$ cat src/rtl/vid_pkg.sv
// Shared definitions for the video page engine: command opcodes, FSM state
// encodings and the linear pixel address helper.
package vid_pkg;

    typedef enum logic [1:0] {
        OP_FILL = 2'd0,
        OP_COPY = 2'd1,
        OP_BLIT = 2'd2,
        OP_RSVD = 2'd3
    } vid_op_e;

    typedef enum logic [2:0] {
        ST_IDLE     = 3'd0,
        ST_FILL     = 3'd1,
        ST_COPY     = 3'd2,
        ST_DRAIN    = 3'd3,
        ST_WAIT_VBL = 3'd4,
        ST_FINISH   = 3'd5
    } vid_state_e;

    // Linear frame-buffer address: page*WIDTH*HEIGHT + y*WIDTH + x.
    function automatic int unsigned pix_addr(input int unsigned page,
                                             input int unsigned y,
                                             input int unsigned x,
                                             input int unsigned width,
                                             input int unsigned height);
        return page * width * height + y * width + x;
    endfunction

endpackage

$ cat src/rtl/vid_page_engine_if.sv
// Command, pixel-memory and status bundle of the video page engine.
//
// Command handshake: a command is taken on a rising clock edge where
// cmd_valid and cmd_ready are both 1. The engine raises cmd_ready only while
// idle; all cmd_* fields are captured on that edge and ignored afterwards.
// The requester may hold cmd_valid high without a transfer while cmd_ready
// is low. pix_rd_data must carry the word addressed by pix_rd_addr exactly
// one cycle after pix_rd_en.
interface vid_page_engine_if #(
    parameter int COLOR_BITS = 4,
    parameter int ADDR_W     = 18
);
    import vid_pkg::*;

    logic                  cmd_valid;
    logic                  cmd_ready;
    logic [1:0]            cmd_op;
    logic [7:0]            cmd_src;
    logic [7:0]            cmd_dst;
    logic [COLOR_BITS-1:0] cmd_color;
    logic [15:0]           cmd_vscroll;
    logic                  vblank;
    logic                  pix_rd_en;
    logic [ADDR_W-1:0]     pix_rd_addr;
    logic [COLOR_BITS-1:0] pix_rd_data;
    logic                  pix_wr_en;
    logic [ADDR_W-1:0]     pix_wr_addr;
    logic [COLOR_BITS-1:0] pix_wr_data;
    logic [7:0]            front_page;
    logic                  busy;
    logic                  done;
    logic                  err;
    vid_state_e            dbg_state;

    modport slave (
        input  cmd_valid, cmd_op, cmd_src, cmd_dst, cmd_color, cmd_vscroll,
        input  vblank, pix_rd_data,
        output cmd_ready, pix_rd_en, pix_rd_addr, pix_wr_en, pix_wr_addr,
        output pix_wr_data, front_page, busy, done, err, dbg_state
    );

    modport master (
        output cmd_valid, cmd_op, cmd_src, cmd_dst, cmd_color, cmd_vscroll,
        output vblank, pix_rd_data,
        input  cmd_ready, pix_rd_en, pix_rd_addr, pix_wr_en, pix_wr_addr,
        input  pix_wr_data, front_page, busy, done, err, dbg_state
    );

endinterface

$ cat src/rtl/vid_raster_cnt.sv
// Raster x/y walker: x runs 0..WIDTH-1 on every step, y moves up or down one
// row on x wrap. last_o flags the final pixel (x at end of row, y on the
// row captured as last at load time).
module vid_raster_cnt #(
    parameter int WIDTH  = 320,
    parameter int HEIGHT = 200,
    parameter int XW     = (WIDTH  > 1) ? $clog2(WIDTH)  : 1,
    parameter int YW     = (HEIGHT > 1) ? $clog2(HEIGHT) : 1
) (
    input  logic          clk,
    input  logic          reset,
    input  logic          load_i,
    input  logic          step_i,
    input  logic          down_i,
    input  logic [YW-1:0] y_start_i,
    input  logic [YW-1:0] y_last_i,
    output logic [XW-1:0] x_o,
    output logic [YW-1:0] y_o,
    output logic          last_o
);
    localparam logic [XW-1:0] X_MAX = XW'(WIDTH - 1);

    logic [XW-1:0] x_q, x_d;
    logic [YW-1:0] y_q, y_d;
    logic [YW-1:0] y_last_q, y_last_d;
    logic          down_q, down_d;

    // Next position: load wins over step; x wraps and y moves by direction.
    always_comb begin
        x_d      = x_q;
        y_d      = y_q;
        y_last_d = y_last_q;
        down_d   = down_q;
        if (load_i) begin
            x_d      = '0;
            y_d      = y_start_i;
            y_last_d = y_last_i;
            down_d   = down_i;
        end else if (step_i) begin
            if (x_q == X_MAX) begin
                x_d = '0;
                y_d = down_q ? (y_q - YW'(1)) : (y_q + YW'(1));
            end else begin
                x_d = x_q + XW'(1);
            end
        end
    end

    // Position and walk configuration registers.
    always_ff @(posedge clk or negedge reset) begin
        if (!reset) begin
            x_q      <= '0;
            y_q      <= '0;
            y_last_q <= '0;
            down_q   <= 1'b0;
        end else begin
            x_q      <= x_d;
            y_q      <= y_d;
            y_last_q <= y_last_d;
            down_q   <= down_d;
        end
    end

    assign x_o    = x_q;
    assign y_o    = y_q;
    assign last_o = (x_q == X_MAX) && (y_q == y_last_q);

endmodule

$ cat src/rtl/vid_page_engine.sv
// Video page engine: FILL a page with a colour, COPY a page with a signed
// vertical scroll (pipelined read->write, one pixel per clock), and BLIT a
// page to the display on vertical blank. Bad commands finish with err.
module vid_page_engine
    import vid_pkg::*;
#(
    parameter int WIDTH      = 320,
    parameter int HEIGHT     = 200,
    parameter int NUM_PAGES  = 4,
    parameter int COLOR_BITS = 4
) (
    input logic          clk,
    input logic          reset,
    vid_page_engine_if.slave bus
);
    localparam int ADDR_W = $clog2(NUM_PAGES * WIDTH * HEIGHT);
    localparam int XW     = (WIDTH  > 1) ? $clog2(WIDTH)  : 1;
    localparam int YW     = (HEIGHT > 1) ? $clog2(HEIGHT) : 1;
    localparam logic [YW-1:0] Y_MAX    = YW'(HEIGHT - 1);
    localparam logic [7:0]    PAGE_LIM = 8'(NUM_PAGES);
    localparam logic [16:0]   H_LIM    = 17'(HEIGHT);

    vid_state_e            state_q, state_d;
    logic [7:0]            src_q, dst_q;
    logic [COLOR_BITS-1:0] color_q;
    logic [YW-1:0]         vs_q;
    logic                  err_q, err_d;
    logic [7:0]            front_page_q, front_page_d;
    logic                  wr_pend_q;
    logic [ADDR_W-1:0]     wr_addr_q;
    logic                  latch;

    logic                  cnt_load, cnt_step, cnt_down, cnt_last;
    logic [YW-1:0]         cnt_y_start, cnt_y_last, cnt_y, src_y;
    logic [XW-1:0]         cnt_x;

    logic                  rd_en, wr_en;
    logic [ADDR_W-1:0]     rd_addr, wr_addr, dst_addr;
    logic [COLOR_BITS-1:0] wr_data;

    logic                  src_bad, dst_bad, copy_noop;
    logic signed [16:0]    vs_ext;
    logic [16:0]           vs_abs;

    vid_raster_cnt #(.WIDTH(WIDTH), .HEIGHT(HEIGHT), .XW(XW), .YW(YW)) u_cnt (
        .clk       (clk),
        .reset     (reset),
        .load_i    (cnt_load),
        .step_i    (cnt_step),
        .down_i    (cnt_down),
        .y_start_i (cnt_y_start),
        .y_last_i  (cnt_y_last),
        .x_o       (cnt_x),
        .y_o       (cnt_y),
        .last_o    (cnt_last)
    );

    // Incoming command qualification; |vscroll| is 17 bits so -32768 is exact.
    assign vs_ext    = {bus.cmd_vscroll[15], bus.cmd_vscroll};
    assign vs_abs    = vs_ext[16] ? 17'(-vs_ext) : 17'(vs_ext);
    assign src_bad   = bus.cmd_src >= PAGE_LIM;
    assign dst_bad   = bus.cmd_dst >= PAGE_LIM;
    assign copy_noop = (vs_abs >= H_LIM) ||
                       ((bus.cmd_src == bus.cmd_dst) && (bus.cmd_vscroll == 16'd0));

    // Source row wraps modulo 2^YW; the walked rows keep it inside the page.
    assign src_y    = cnt_y + vs_q;
    assign dst_addr = ADDR_W'(pix_addr(32'(dst_q), 32'(cnt_y), 32'(cnt_x), WIDTH, HEIGHT));

    // Next-state and pixel-port decode.
    always_comb begin
        state_d      = state_q;
        err_d        = err_q;
        front_page_d = front_page_q;
        latch        = 1'b0;
        cnt_load     = 1'b0;
        cnt_step     = 1'b0;
        cnt_down     = 1'b0;
        cnt_y_start  = '0;
        cnt_y_last   = Y_MAX;
        rd_en        = 1'b0;
        rd_addr      = '0;
        wr_en        = 1'b0;
        wr_addr      = '0;
        wr_data      = '0;
        case (state_q)
            ST_IDLE: begin
                if (bus.cmd_valid) begin
                    latch = 1'b1;
                    err_d = 1'b0;
                    case (bus.cmd_op)
                        OP_FILL: begin
                            if (src_bad) begin
                                err_d   = 1'b1;
                                state_d = ST_FINISH;
                            end else begin
                                cnt_load = 1'b1;
                                state_d  = ST_FILL;
                            end
                        end
                        OP_COPY: begin
                            if (src_bad || dst_bad) begin
                                err_d   = 1'b1;
                                state_d = ST_FINISH;
                            end else if (copy_noop) begin
                                state_d = ST_FINISH;
                            end else begin
                                // Scrolling up walks top-down, down walks bottom-up,
                                // so an in-place copy never reads a row it rewrote.
                                cnt_load    = 1'b1;
                                cnt_down    = vs_ext[16];
                                cnt_y_start = vs_ext[16] ? Y_MAX : '0;
                                cnt_y_last  = vs_ext[16] ? vs_abs[YW-1:0]
                                                         : (Y_MAX - vs_abs[YW-1:0]);
                                state_d     = ST_COPY;
                            end
                        end
                        OP_BLIT: begin
                            if (src_bad) begin
                                err_d   = 1'b1;
                                state_d = ST_FINISH;
                            end else if (bus.vblank) begin
                                front_page_d = bus.cmd_src;
                                state_d      = ST_FINISH;
                            end else begin
                                state_d = ST_WAIT_VBL;
                            end
                        end
                        default: begin
                            err_d   = 1'b1;
                            state_d = ST_FINISH;
                        end
                    endcase
                end
            end
            ST_FILL: begin
                wr_en    = 1'b1;
                wr_addr  = ADDR_W'(pix_addr(32'(src_q), 32'(cnt_y), 32'(cnt_x), WIDTH, HEIGHT));
                wr_data  = color_q;
                cnt_step = 1'b1;
                if (cnt_last) state_d = ST_FINISH;
            end
            ST_COPY: begin
                rd_en    = 1'b1;
                rd_addr  = ADDR_W'(pix_addr(32'(src_q), 32'(src_y), 32'(cnt_x), WIDTH, HEIGHT));
                wr_en    = wr_pend_q;
                wr_addr  = wr_pend_q ? wr_addr_q : '0;
                wr_data  = wr_pend_q ? bus.pix_rd_data : '0;
                cnt_step = 1'b1;
                if (cnt_last) state_d = ST_DRAIN;
            end
            ST_DRAIN: begin
                wr_en   = wr_pend_q;
                wr_addr = wr_pend_q ? wr_addr_q : '0;
                wr_data = wr_pend_q ? bus.pix_rd_data : '0;
                state_d = ST_FINISH;
            end
            ST_WAIT_VBL: begin
                if (bus.vblank) begin
                    front_page_d = src_q;
                    state_d      = ST_FINISH;
                end
            end
            ST_FINISH: state_d = ST_IDLE;
            default:   state_d = ST_IDLE;
        endcase
    end

    // State, latched command fields and the one-deep copy write pipeline.
    always_ff @(posedge clk or negedge reset) begin
        if (!reset) begin
            state_q      <= ST_IDLE;
            src_q        <= '0;
            dst_q        <= '0;
            color_q      <= '0;
            vs_q         <= '0;
            err_q        <= 1'b0;
            front_page_q <= '0;
            wr_pend_q    <= 1'b0;
            wr_addr_q    <= '0;
        end else begin
            state_q      <= state_d;
            err_q        <= err_d;
            front_page_q <= front_page_d;
            wr_pend_q    <= (state_q == ST_COPY);
            wr_addr_q    <= dst_addr;
            if (latch) begin
                src_q   <= bus.cmd_src;
                dst_q   <= bus.cmd_dst;
                color_q <= bus.cmd_color;
                vs_q    <= bus.cmd_vscroll[YW-1:0];
            end
        end
    end

    assign bus.cmd_ready   = (state_q == ST_IDLE);
    assign bus.busy        = (state_q != ST_IDLE);
    assign bus.done        = (state_q == ST_FINISH);
    assign bus.err         = (state_q == ST_FINISH) && err_q;
    assign bus.front_page  = front_page_q;
    assign bus.dbg_state   = state_q;
    assign bus.pix_rd_en   = rd_en;
    assign bus.pix_rd_addr = rd_addr;
    assign bus.pix_wr_en   = wr_en;
    assign bus.pix_wr_addr = wr_addr;
    assign bus.pix_wr_data = wr_data;

endmodule

$ cat src/flat_wrapper.sv
// flat-port wrapper written by rule: the top's interface ports become plain ports
module vid_page_engine_flat import vid_pkg::*;
#(
    parameter int WIDTH      = 320,
    parameter int HEIGHT     = 200,
    parameter int NUM_PAGES  = 4,
    parameter int COLOR_BITS = 4
)
  (clk, reset, bus_cmd_valid, bus_cmd_op, bus_cmd_src, bus_cmd_dst, bus_cmd_color, bus_cmd_vscroll, bus_vblank, bus_pix_rd_data, bus_cmd_ready, bus_pix_rd_en, bus_pix_rd_addr, bus_pix_wr_en, bus_pix_wr_addr, bus_pix_wr_data, bus_front_page, bus_busy, bus_done, bus_err, bus_dbg_state);
  vid_page_engine_if #(.COLOR_BITS(COLOR_BITS), .ADDR_W(($clog2(NUM_PAGES * WIDTH * HEIGHT)))) bus_i ();
  input logic clk;
  input logic reset;
  input wire logic [$bits(bus_i.cmd_valid)-1:0] bus_cmd_valid;
  input wire logic [$bits(bus_i.cmd_op)-1:0] bus_cmd_op;
  input wire logic [$bits(bus_i.cmd_src)-1:0] bus_cmd_src;
  input wire logic [$bits(bus_i.cmd_dst)-1:0] bus_cmd_dst;
  input wire logic [$bits(bus_i.cmd_color)-1:0] bus_cmd_color;
  input wire logic [$bits(bus_i.cmd_vscroll)-1:0] bus_cmd_vscroll;
  input wire logic [$bits(bus_i.vblank)-1:0] bus_vblank;
  input wire logic [$bits(bus_i.pix_rd_data)-1:0] bus_pix_rd_data;
  output wire logic [$bits(bus_i.cmd_ready)-1:0] bus_cmd_ready;
  output wire logic [$bits(bus_i.pix_rd_en)-1:0] bus_pix_rd_en;
  output wire logic [$bits(bus_i.pix_rd_addr)-1:0] bus_pix_rd_addr;
  output wire logic [$bits(bus_i.pix_wr_en)-1:0] bus_pix_wr_en;
  output wire logic [$bits(bus_i.pix_wr_addr)-1:0] bus_pix_wr_addr;
  output wire logic [$bits(bus_i.pix_wr_data)-1:0] bus_pix_wr_data;
  output wire logic [$bits(bus_i.front_page)-1:0] bus_front_page;
  output wire logic [$bits(bus_i.busy)-1:0] bus_busy;
  output wire logic [$bits(bus_i.done)-1:0] bus_done;
  output wire logic [$bits(bus_i.err)-1:0] bus_err;
  output wire logic [$bits(bus_i.dbg_state)-1:0] bus_dbg_state;
  assign bus_i.cmd_valid = bus_cmd_valid;
  assign bus_i.cmd_op = bus_cmd_op;
  assign bus_i.cmd_src = bus_cmd_src;
  assign bus_i.cmd_dst = bus_cmd_dst;
  assign bus_i.cmd_color = bus_cmd_color;
  assign bus_i.cmd_vscroll = bus_cmd_vscroll;
  assign bus_i.vblank = bus_vblank;
  assign bus_i.pix_rd_data = bus_pix_rd_data;
  assign bus_cmd_ready = bus_i.cmd_ready;
  assign bus_pix_rd_en = bus_i.pix_rd_en;
  assign bus_pix_rd_addr = bus_i.pix_rd_addr;
  assign bus_pix_wr_en = bus_i.pix_wr_en;
  assign bus_pix_wr_addr = bus_i.pix_wr_addr;
  assign bus_pix_wr_data = bus_i.pix_wr_data;
  assign bus_front_page = bus_i.front_page;
  assign bus_busy = bus_i.busy;
  assign bus_done = bus_i.done;
  assign bus_err = bus_i.err;
  assign bus_dbg_state = bus_i.dbg_state;
  vid_page_engine #(.WIDTH(WIDTH), .HEIGHT(HEIGHT), .NUM_PAGES(NUM_PAGES), .COLOR_BITS(COLOR_BITS)) u_core (.clk(clk), .reset(reset), .bus(bus_i));
endmodule
$ cat config.mk
export PLATFORM = ihp-sg13g2
export DESIGN_NAME = vid_page_engine_flat
export DESIGN_NICKNAME = d
export VERILOG_FILES = /design/src/rtl/vid_pkg.sv /design/src/rtl/vid_page_engine_if.sv /design/src/rtl/vid_raster_cnt.sv /design/src/rtl/vid_page_engine.sv /design/src/flat_wrapper.sv
export SDC_FILE = /design/constraint.sdc
export NUM_CORES = 1
export LEC_CHECK = 0
export BUFFER_PORTS_ARGS = -buffer_cell sg13g2_buf_1
export CAP_MARGIN = 25
export CORE_MARGIN = 24
export CORE_UTILIZATION = 40
export CTS_CLUSTER_DIAMETER = 100
export CTS_CLUSTER_SIZE = 7
export DETAILED_ROUTE_END_ITERATION = 12
export GPL_ROUTABILITY_DRIVEN = 0
export PLACE_DENSITY_LB_ADDON = 0.25
export SYNTH_ARGS = -nofsm -noshare
export SYNTH_HDL_FRONTEND = slang
export SYNTH_SLANG_ARGS = --single-unit
$ cat constraint.sdc
create_clock -name clk -period 2.4 [get_ports clk]
set_input_delay 0.24 -clock clk [delete_from_list [all_inputs] [get_ports clk]]
set_output_delay 0.24 -clock clk [all_outputs]
set_load 0.05 [all_outputs]
# [After elaboration in Yosys (flattened, before gate mapping)]
# Cells that the tools add are included.
[classes] add_sub_neg=12 multipliers=6 n_eq_ne=17 muxes=61 reduce_logical=19 magnitude_cmp=3
[op_table] cell="$mux 8" count=21
[op_table] cell="$add 18x17->18" count=3
[op_table] cell="$add 18x9->18" count=3
[op_table] cell="$mul 8x3->11 const B" count=4
[op_table] cell="$mux 18" count=2
[op_table] cell="$pmux 18 s2" count=1
[op_table] cell="$mux 9" count=3
[op_table] cell="$mux 3" count=8
[op_table] cell="$mul 11x5->9 const B" count=2
[op_table] cell="$ge 17x8->1 const B" count=1
[op_table] cell="$mux 1" count=17
[op_table] cell="$mux 17" count=1
[op_table] cell="$neg 16->17" count=1
[op_table] cell="$eq 8x8->1" count=2
[op_table] cell="$ge 8x3->1 const B" count=2
[op_table] cell="$logic_not 16->1" count=1
[op_table] cell="$pmux 8 s2" count=1
[op_table] cell="$pmux 3 s5" count=1
[op_table] cell="$add 9x1->9 const B" count=1
[op_table] cell="$eq 9x9->1 const B" count=1
[op_table] cell="$pmux 3 s3" count=1
[op_table] cell="$add 8x1->8 const B" count=1
[op_table] cell="$add 8x8->8" count=1
[op_table] cell="$ne 2x2->1 const B" count=4
[op_table] cell="21 further kinds" count=35
[word_totals] reg_bits=85 wordCells=131 output_inout_bits=57

# [Longest topological paths before layout]
# Gate-level depths: netlist of run 1.
[depth] word_depth=11 ltp_mapped=18 ltp_nobuf=14

# [Hierarchy]
# A second synthesis of run 1 with hierarchy kept.
[unflattened] hier_cells=1153 hier_area_um2=15252.8
[by_module_without_submodules] module="vid_page_engine" cells_each=1015 area_each_um2=12727.1 seq_area_each_um2=2890.3 n_inst=1
[by_module_without_submodules] module="vid_raster_cnt" cells_each=138 area_each_um2=2525.6 seq_area_each_um2=1273.7 n_inst=1

# [Least setup slack after synthesis of run 1]
# OpenSTA, ideal clock, no wires.
[synth_path] path_kind="register -> output" startpoint="reg u_core.u_cnt.y_q[2], in the netlist u_core.u_cnt.y_o[2]" endpoint="out bus_pix_rd_addr[17]" required_ns=2.160 arrival_time_ns=2.411 stages_incl_launch_ff=16 path_slack_ns=-0.251 path_buffers=2 path_cell_list="dfrbpq_1 > buf_8 > buf_16 > a21oi_2 > nand4_1 > a221oi_1 > nor2_2 > or2_1 > mux4_1 > a221oi_1 > xnor2_1 > a221oi_1 > or4_1 > a221oi_1 > o21ai_1 > a21oi_2"
[synth_via] elab_chain_cells=5
[synth_lines] item="start, declared" line_no="vid_raster_cnt.sv:24" rtl="logic [YW-1:0] y_q, y_d;"
[synth_lines] item="start signal, assigned" line_no="vid_raster_cnt.sv:58" rtl="y_q <= y_d;"
[synth_lines] item="$add 8x8->8" line_no="vid_page_engine.sv:67" rtl="assign src_y = cnt_y + vs_q;"
[synth_lines] item="$mul 8x3->11" line_no="vid_pkg.sv:27" rtl="return page * width * height + y * width + x;"
[synth_lines] item="$add 18x17->18" line_no="vid_pkg.sv:27"
[synth_lines] item="$add 18x9->18" line_no="vid_pkg.sv:27"
[synth_lines] item="$mux 18" line_no="vid_page_engine.sv:86" rtl="case (state_q)"
[synth_lines] item="end, declared" line_no="flat_wrapper.sv:23" rtl="output wire logic [$bits(bus_i.pix_rd_addr)-1:0] bus_pix_rd_addr;"
# No other way between the ends.

# [Worst setup path after layout of run 1]
[layout_path] startpoint="reg u_core.vs_q[0]" endpoint="out bus_pix_rd_addr[17]"
[layout_via] elab_chain_cells=5
[layout_lines] item="start, declared" line_no="vid_page_engine.sv:26" rtl="logic [YW-1:0] vs_q;"
[layout_lines] item="start signal, assigned" line_no="vid_page_engine.sv:191" rtl="vs_q <= bus.cmd_vscroll[YW-1:0];"
[layout_lines] item="$add 8x8->8" line_no="vid_page_engine.sv:67"
[layout_lines] item="$mul 8x3->11" line_no="vid_pkg.sv:27"
[layout_lines] item="$add 18x17->18" line_no="vid_pkg.sv:27"
[layout_lines] item="$add 18x9->18" line_no="vid_pkg.sv:27"
[layout_lines] item="$mux 18" line_no="vid_page_engine.sv:86"
# No other way between the ends.

==> run_results.csv, run 1 <==
group,metric,value,unit
yosys,yosysWarnings,1,
route,wl_per_cell,23.3,µm
worst_setup_path,arrival,2.76,ns
timing,fin_crit_sh,125,%
placed_design,dp.cells,1380,
worst_setup_path,crit_fanout,7,
timing,tightest_slew,0.459,ns
clock_tree,clkTransAtPathRegs,0.03,ns
placed_design,portBuffers,102,
layout,fin_cells,1468,
yosys,synth_area_leader_cell,"dfrbpq_1",
layout,diodes,0,
worst_setup_path,worstSetupPathType,"register to output port",
yosys,synthTopCellsByArea,"dfrbpq_1, xnor2_1, o21ai_1",
global_route,grt_max_degree,17,
yosys,syn_area,14700,µm²
clock_tree,clock_path_buffers,2,
timing,drv_fanout,1,
yosys,synth_nets,1159,
yosys,seq_area_frac_synth,28.4,%
route,vias,8450,
layout,nNetsFinal,1505,
route,drc,0,
worst_setup_path,regToRegStartpoint,"u_core.u_cnt.y_o[0]$_DFFE_PN0P_",
outcome,outcome,"complete, but fails checks",
route,metal4_wirelength,726,µm
outcome,violations,"fanout limit, setup timing",
floorplanning,taps,0,
timing,hold_viol_final,0,
global_route,antenna_found_initial,0,
flow_run,cap_violations,0,
yosys,ys_top_cells_by_count,"xnor2_1, nor2_1, o21ai_1",
yosys,syn_area_per_cell,13.2,µm²
floorplanning,die_x,240,µm
route,first_pass_iters,5,
floorplanning,num_rows,50,
timing,finClkSkew,0.0101,ns
hold_path,hp-class,"input pin to register",
route,wl,34200,µm
route,wl_metal2,17200,µm
placed_design,hpwlAfterDp,27600,µm
global_route,grt_usage,7.86,%
global_route,grt_first_pass_wirelength,53800,µm
timing,slew_headroom,81.7,%
clock_tree,cts.sinks,85,
floorplanning,core,36100,µm²
floorplanning,die_h,240,µm
yosys,synth_top_area_share,28.4,%
global_route,first_global_vias,8462,
floorplanning,dieArea,57400,µm²
route,dr_wl_metal3,16200,µm
clock_tree,cts_tree,"built",
yosys,synth.most_common_cell,"xnor2_1",
layout,drive_gt1_share,8.86,%
timing,layout_setup_ws,-0.597,ns
timing,max_freq,0.334,GHz
worst_setup_path,startpoint,"u_core.vs_q[0]$_DFFE_PN0P_",
worst_setup_path,worstPathRequired,2.16,ns
floorplanning,io_pins,103,
timing,min_period,3.00,ns
clock_tree,insertion_delay,0.31,ns
clock_tree,cts_buffers,17,
floorplanning,start_util,40.6,%
layout,synthToLayoutAreaGrowth,25.4,%
worst_setup_path,endpoint_kind,"output port",
yosys,synthCells,1113,
yosys,synth-seq-cells,85,
clock_tree,hold_buffers,0,
clock_tree,cts_root_buffer,"buf_8",
timing,drv_slew,0,
yosys,synth.distinct_cells,35,
global_route,grt-ovfl-total,0,
route,routed_via_density,5.76,
timing,rsz0062_at_grt,"true",
route,drt_iter0_drc,423,
timing,setup_viol,17,
yosys,ys.flop_type,"dfrbpq_1",
clock_tree,cts_max_level,4,
worst_setup_path,cp-start-kind,"register",
hold_path,hp-start,"bus_cmd_color[3]",
route,drtAntennaViolNets,0,
route,highest-signal-layer,"Metal4",
## metal layers
layer   vias to the layer above  global-route usage [%]
Metal4                        0                       0
Metal2                     3758                    18.4
Metal1                     4538                       -
Metal5                        -                       0
Metal3                      154                    13.5
## per-stage QoR
stage               util (%)  hold WS (ns)  setup TNS (ns)  area [µm²]  worst slack [ns]
floorplan                  -         0.191          -0.540       14800            -0.245
global placement        46.7         0.256           -1.20       16900            -0.253
detailed placement      46.7         0.257           -1.54       16900            -0.305
CTS                     50.5        0.0983           -5.43       18200            -0.560
global route            50.9        0.0971           -9.00       18400            -0.774
finish                  50.9         0.136           -4.93       18400            -0.597
## path summary, 6_finish.rpt
kind                                                  end  slack, ns  cells past startpoint
min reg2reg                 u_core.wr_addr_q[5]$_DFF_PN0_       0.26                      0
min in group asynchronous   u_core.color_q[3]$_DFFE_PN0P_       0.26                      1
max reg2reg                u_core.wr_addr_q[17]$_DFF_PN0_      -0.19                     21
max                                   bus_pix_rd_addr[17]      -0.60                     20
min                         u_core.color_q[3]$_DFFE_PN0P_       0.14                      2
max in group asynchronous   u_core.wr_addr_q[4]$_DFF_PN0_       1.52                      4
## cell usage in the layout (no fill, tap or decap), types with 2 or more instances in the layout
master and n:
nor2_2 10, buf_1 362, nor2_1 94, inv_1 56, xor2_1 55, nand4_1 7, nand2_2 6, a21o_1 22
xnor2_1 111, nand2b_1 32, and2_1 29, nor2b_1 13, buf_16 16, a22oi_1 29, dfrbpq_2 7, buf_4 6
or4_1 3, nor3_1 22, buf_2 36, a21oi_1 85, nand3b_1 11, buf_8 25, nand2_1 81, or2_1 18
dfrbpq_1 78, nand3_1 40, a21oi_2 13, or3_1 8, nor3_2 3, nor4_2 3, mux2_1 42, inv_2 2
and2_2 3, nor4_1 14, a221oi_1 18, and3_1 10, o21ai_1 96
## worst max-delay path, cell delays in order (launching register included)
cell,delay (ns)
dfrbpq_2,0.21
buf_1,0.07
nand3_1,0.05
nand4_1,0.14
buf_2,0.14
a22oi_1,0.14
xnor2_1,0.11
buf_1,0.12
o21ai_1,0.11
nand2_1,0.10
buf_1,0.08
o21ai_1,0.10
a21oi_1,0.07
a21oi_2,0.12
buf_1,0.11
nor2_1,0.04
or4_1,0.23
a221oi_1,0.20
nand3b_1,0.13
a21oi_2,0.07
buf_8,0.10
## area by class of cell
type                            count  area (µm²)
Clock buffer                       17         749
Clock inverter                     11        59.9
Fill cell                        2198       17700
Inverter                           47         259
Multi-Input combinational cell    880        9540
Sequential cell                    85        4180
Timing Repair Buffer              428        3610
## registers in the layout, summed over array words and instances (netlist names), 3 cells and up
register,cells
u_core.wr_addr_q,18
u_core.src_q,8
u_core.bus.dbg_state,3
u_core.u_cnt.x_o,9
u_core.u_cnt.y_o,8
u_core.color_q,4
u_core.vs_q,8
u_core.u_cnt.y_last_q,8
u_core.dst_q,8
u_core.bus.front_page,8
## logic make-up (layout without fill, tap and decap cells)
| logic type | after synthesis | after routing | share of synthesized area, % |
|---|---|---|---|
| XOR/XNOR | 166 | 166 | 16.4 |
| AO/OA/AOI/OAI | 263 | 263 | 17.9 |
| multiplexers | 43 | 43 | 5.45 |
| AND/OR/NAND/NOR | 408 | 408 | 24.1 |
| flip-flops | 85 | 85 | 28.4 |
| buffers and inverters | 148 | 503 | 7.67 |
## timing repair
action,CTS,global route
pin swaps,33,29
cloned,0,0
resized for setup,42,23
setup buffers,55,24
endpoints found under the setup margin,15,21
Power of run 1 is not shown: default switching activity piles up to over one toggle a cycle in this logic, so the estimate is an artifact.
==> run 2, diff against run 1 <==
- BUFFER_PORTS_ARGS: -buffer_cell sg13g2_buf_1 -> -buffer_cell sg13g2_buf_2
==> run 2 against run 1 <==
Compared with the run above:
- the run still ends with fanout limit, setup timing unresolved
- sequential share of layout area decreased by 0.21 points
- global-route usage is 0.21 points higher
- die area unchanged
- clock-buffer cell count unchanged
- highest routed layer unchanged
==> run_results.csv, run 2 (synthesized netlist as in run 1, its figures left out) <==
group,metric,value,unit
worst_setup_path,cp-start-kind,"register",
timing,fin_crit_sh,125,%
worst_setup_path,endpoint_kind,"output port",
floorplanning,num_rows,50,
global_route,first_global_vias,8664,
timing,setup_viol,13,
worst_setup_path,r2r_cells,22,
flow_run,cap_violations,0,
worst_setup_path,arrival,2.75,ns
layout,top_register,"u_core.wr_addr_q",
route,wl,35400,µm
route,wl_metal2,18000,µm
route,metal4_wirelength,933,µm
route,first_pass_iters,4,
worst_setup_path,crit_fanout,7,
floorplanning,die_h,240,µm
floorplanning,taps,0,
layout,drive_gt1_share,15.5,%
clock_tree,clkTransAtPathRegs,0.03,ns
timing,min_period,2.99,ns
timing,drv_fanout,1,
route,vias,8588,
floorplanning,die_x,240,µm
route,drt_iter0_drc,442,
layout,nFillCells,2168,
clock_tree,insertion_delay,0.31,ns
timing,whs,0.138,ns
worst_setup_path,worstSetupPathType,"register to output port",
global_route,grt_first_pass_wirelength,55400,µm
timing,max_freq,0.334,GHz
placed_design,place_area,16700,µm²
layout,synthToLayoutAreaGrowth,26.5,%
placed_design,hpwlAfterDp,27800,µm
timing,tightest_slew,0.375,ns
worst_setup_path,rr_endpoint,"u_core.wr_addr_q[17]$_DFF_PN0_",
outcome,outcome,"complete, but fails checks",
hold_path,hp-class,"input pin to register",
global_route,grt_max_degree,17,
layout,largest_reg_flops,18,
layout,final_common_cell,"buf_1",
worst_setup_path,crit_slowest_cell,"or4_1",
timing,finClkSkew,0.0112,ns
hold_path,holdPathEnd,"u_core.color_q[2]$_DFFE_PN0P_",
route,drtAntennaViolNets,0,
layout,mostFrequentLayoutCells,"buf_1, buf_2, xnor2_1, o21ai_1, nor2_1",
floorplanning,start_util,40.6,%
floorplanning,dieArea,57400,µm²
clock_tree,cts_buffers,17,
route,dr_wl_metal3,16400,µm
timing,layout_setup_ws,-0.593,ns
clock_tree,cts_root_buffer,"buf_8",
route,wl_per_cell,24.0,µm
global_route,antenna_found_initial,0,
route,drc,0,
worst_setup_path,regToRegStartpoint,"u_core.u_cnt.y_o[3]$_DFFE_PN0P_",
placed_design,portBuffers,102,
timing,hold_viol_final,0,
layout,nNetsFinal,1509,
clock_tree,cts_max_level,4,
worst_setup_path,rrSetupSlack,0.08,ns
floorplanning,core,36100,µm²
worst_setup_path,worstPathRequired,2.16,ns
global_route,grt_usage,8.07,%
worst_setup_path,slowest_delay,0.23,ns
hold_path,holdPathStages,2,
layout,finish.utilization,51.4,%
global_route,grt-ovfl-total,0,
clock_tree,hold_buffers,0,
placed_design,post-place-ws,-0.388,ns
timing,rsz0062_at_grt,"true",
route,routed_via_density,5.83,
timing,slew_headroom,85.1,%
worst_setup_path,worst_path_most_repeated_cell,"a221oi_1",
worst_setup_path,worstPathCellList,"buf_2, nand2b_1, a221oi_1, buf_2, or2_1, nand2_2, a221oi_1, buf_1, a21oi_2, nor2_2, a221oi_1, o21ai_1, a221oi_1, or4_1, a221oi_1, nand3b_1, a21oi_2, buf_8",
clock_tree,cts.sinks,85,
layout,diodes,0,
layout,fin_area,18600,µm²
clock_tree,cts_tree,"built",
hold_path,hp-start,"bus_cmd_color[2]",
floorplanning,io_pins,103,
worst_setup_path,worst-path-buf-inv,4,
outcome,violations,"fanout limit, setup timing",
worst_setup_path,crit_family,"compound AO/OA/AOI/OAI gates",
clock_tree,clock_path_buffers,2,
timing,drv_slew,0,
==> run 2: cell type report <==
type / instances / area (µm²) / share of cell area [%]
Clock inverter: 11 / 59.9 / 0.323
Multi-Input combinational cell: 880 / 9570 / 51.6
Sequential cell: 85 / 4180 / 22.5
Timing Repair Buffer: 432 / 3750 / 20.2
Clock buffer: 17 / 749 / 4.04
Inverter: 47 / 259 / 1.40
==> run 2: what timing repair did <==
item / in CTS / in global routing
gates resized for setup: 65 / 40
pin swaps: 33 / 34
endpoints found under the setup margin: 14 / 21
setup buffers: 74 / 22
==> run 2: per-layer routing <==
layer / share of wire (%) / vias to the layer above / global-route usage (%)
Metal4: 2.6 / 0 / 0.0603
Metal3: 46 / 186 / 13.6
Metal5: 0 / - / 0
Metal1: - / 4538 / -
Metal2: 51 / 3864 / 19.2
==> run 2: worst max path at each step <==
stage	start	end	cells after the start
after floorplan	u_core.u_cnt.y_o[2]$_DFFE_PN0P_	bus_pix_rd_addr[17]	15
after global placement	u_core.vs_q[0]$_DFFE_PN0P_	bus_pix_rd_addr[17]	17
after detailed placement	u_core.vs_q[0]$_DFFE_PN0P_	bus_pix_rd_addr[17]	15
after CTS	u_core.u_cnt.y_o[0]$_DFFE_PN0P_	bus_pix_rd_addr[9]	25
after global routing	u_core.vs_q[2]$_DFFE_PN0P_	bus_pix_rd_addr[17]	18
final	u_core.vs_q[2]$_DFFE_PN0P_	bus_pix_rd_addr[17]	18
==> run 2: metrics by stage <==
step                instances  setup TNS, ns
floorplan                1113         -0.540
global placement         1375          -1.64
detailed placement       1375          -2.14
CTS                      1468          -5.06
global route             1472          -9.00
finish                   1472          -5.25
Power of run 2 is left out for the same reason.
==> run 3, diff against run 2 <==
- SETUP_SLACK_MARGIN: default -> 0.15
- SYNTH_HIERARCHICAL: default -> 1
==> run 3 against run 2 <==
Compared with the run above:
- the flow still finishes with violations (fanout limit, setup timing)
- synthesized area is 4.0% higher
- largest cell class unchanged
- wire length is 1.0% higher
- highest routed layer is now Metal5
- final cell count is 3.6% higher
- clock skew is 0.010 ns higher
==> run_results.csv, run 3 <==
group,metric,value,unit
hold_path,hp-class,"input pin to register",
clock_tree,cts_max_level,4,
placed_design,portBuffers,102,
route,wl_per_cell,23.4,µm
worst_setup_path,worstPathRequired,2.16,ns
worst_setup_path,crit_fanout,7,
clock_tree,cts_buffers,17,
timing,tightest_slew,0.435,ns
timing,finClkSkew,0.0217,ns
flow_run,cap_violations,0,
route,vias,8901,
worst_setup_path,crit_family,"compound AO/OA/AOI/OAI gates",
global_route,first_global_vias,8915,
route,drt_iter0_drc,552,
worst_setup_path,r2r_cells,20,
worst_setup_path,slowest_delay,0.21,ns
global_route,grt-ovfl-total,0,
yosys,seq_area_frac_synth,27.3,%
floorplanning,die_h,243,µm
clock_tree,clkTransAtPathRegs,0.03,ns
worst_setup_path,arrival,2.68,ns
clock_tree,clock_path_buffers,2,
layout,finish.utilization,50.9,%
yosys,synth-seq-cells,85,
yosys,synthTopCellsByArea,"dfrbpq_1, xnor2_1, mux2_1",
global_route,antenna_found_initial,0,
timing,rsz0062_at_grt,"true",
floorplanning,start_util,40.6,%
clock_tree,insertion_delay,0.31,ns
floorplanning,num_rows,51,
yosys,synth.distinct_cells,37,
worst_setup_path,crit_slowest_cell,"dfrbpq_2",
outcome,violations,"fanout limit, setup timing",
clock_tree,cts_root_buffer,"buf_8",
yosys,synthCells,1153,
layout,final_common_cell,"buf_1",
timing,drv_fanout,1,
floorplanning,core,37600,µm²
clock_tree,cts_tree,"built",
route,drc,0,
floorplanning,dieArea,59200,µm²
layout,top_register,"u_core/wr_addr_q",
timing,hold_viol_final,0,
yosys,syn_area,15300,µm²
timing,fin_crit_sh,122,%
floorplanning,taps,0,
layout,fin_area,19100,µm²
layout,drive_gt1_share,15.5,%
yosys,synth_top_area_share,27.3,%
layout,diodes,0,
placed_design,hpwlAfterDp,28600,µm
route,drtAntennaViolNets,0,
layout,largest_reg_flops,18,
hold_path,holdPathStages,2,
yosys,yosysWarnings,5,
worst_setup_path,worstSetupPathType,"register to output port",
global_route,grt_max_degree,17,
layout,mostFrequentLayoutCells,"buf_1, buf_2, o21ai_1, xnor2_1, nor2_1",
layout,nNetsFinal,1562,
floorplanning,die_x,243,µm
floorplanning,io_pins,103,
yosys,ys.flop_type,"dfrbpq_1",
yosys,ys_top_cells_by_count,"o21ai_1, xnor2_1, nor2_1",
yosys,syn_area_per_cell,13.2,µm²
worst_setup_path,crit_cells,18,
worst_setup_path,worstPathCellList,"buf_1, nand2_2, nand4_1, buf_4, buf_1, a21o_2, a221oi_1, buf_2, o21ai_1, a22oi_1, a22oi_1, xnor2_1, a22oi_1, o21ai_1, a22oi_1, nor3_2, mux2_2, buf_8",
worst_setup_path,endpoint_kind,"output port",
timing,min_period,2.92,ns
worst_setup_path,worst_path_most_repeated_cell,"a22oi_1",
worst_setup_path,cp-start-kind,"register",
outcome,outcome,"complete, but fails checks",
clock_tree,hold_buffers,0,
timing,setup_viol,13,
timing,max_freq,0.342,GHz
clock_tree,cts.sinks,85,
yosys,synth_area_leader_cell,"dfrbpq_1",
global_route,grt_usage,7.93,%
global_route,grt_first_pass_wirelength,55800,µm
timing,drv_slew,0,
route,first_pass_iters,4,
timing,layout_setup_ws,-0.520,ns
route,wl,35700,µm
layout,synthToLayoutAreaGrowth,25.4,%
yosys,synth.most_common_cell,"o21ai_1",
placed_design,place_area,17400,µm²
worst_setup_path,worst-path-buf-inv,5,
route,routed_via_density,5.84,
timing,slew_headroom,82.6,%
## run 3: cell count changes after synthesis, sizes merged, moves of 8 or more
cell | before | now
a21oi | 98 | 69
nor3 | 25 | 54
mux2 | 42 | 57
o21ai | 96 | 111
nand2b | 32 | 22
nand2 | 87 | 96
nand4 | 7 | 15
## run 3: layout make-up
cell class,instances,area [µm²]
fill,2248,18400
multi-input combinational,912,10000
sequential,85,4180
timing repair buffer,444,3820
clock buffer,17,749
inverter,53,288
clock inverter,11,59.9
tie,3,21.8
## run 3: cells by family after synthesis
| group | after synthesis | synth area share [%] |
|---|---|---|
| buffers and inverters | 155 | 8.33 |
| multiplexers | 57 | 6.78 |
| XOR/XNOR | 158 | 15.0 |
| AND/OR/NAND/NOR | 453 | 26.4 |
| flip-flops | 85 | 27.3 |
| other | 1 | 0.0476 |
| AO/OA/AOI/OAI | 244 | 16.1 |
## run 3: timing repair
item / in CTS / in global routing
gates resized for setup: 53 / 34
hold endpoints to repair: 0 / 0
pin swaps: 42 / 53
setup buffers: 43 / 22
gates cloned: 0 / 0
endpoints found under the setup margin: 17 / 20
## run 3: per-layer routing
layer,wire length [µm],global-route usage [%],up-vias,share of wire [%]
Metal2,17800,18.4,4032,50
Metal5,4,0,-,0.011
Metal1,-,-,4717,-
Metal3,16800,13.8,150,47
Metal4,1040,0,2,2.9
## run 3: final timing paths
kind                                                  from                                   end  slack, ns
setup / recovery           u_core/u_cnt/y_o[1]$_DFFE_PN0P_                   bus_pix_rd_addr[17]      -0.52
hold / removal                            bus_cmd_color[2]         u_core/color_q[2]$_DFFE_PN0P_       0.13
setup reg to reg           u_core/u_cnt/y_o[0]$_DFFE_PN0P_        u_core/wr_addr_q[17]$_DFF_PN0_       0.07
hold reg to reg            u_core/u_cnt/x_o[5]$_DFFE_PN0P_         u_core/wr_addr_q[5]$_DFF_PN0_       0.28
max in group asynchronous                            reset        u_core/wr_addr_q[12]$_DFF_PN0_       1.66
min in group asynchronous                            reset  u_core/bus.front_page[3]$_DFFE_PN0P_       0.18
## run 3: stage by stage
step	setup WS, ns	hold WS, ns	instances	setup TNS [ns]
2_1_floorplan	-0.183	0.222	1155	-0.365
3_3_place_gp	-0.141	0.265	1432	-0.480
3_5_place_dp	-0.207	0.271	1432	-0.946
4_1_cts	-0.381	0.108	1503	-3.66
5_1_grt	-0.790	0.0821	1525	-9.16
6_report	-0.520	0.132	1525	-5.05
Power of run 3 is left out for the same reason.
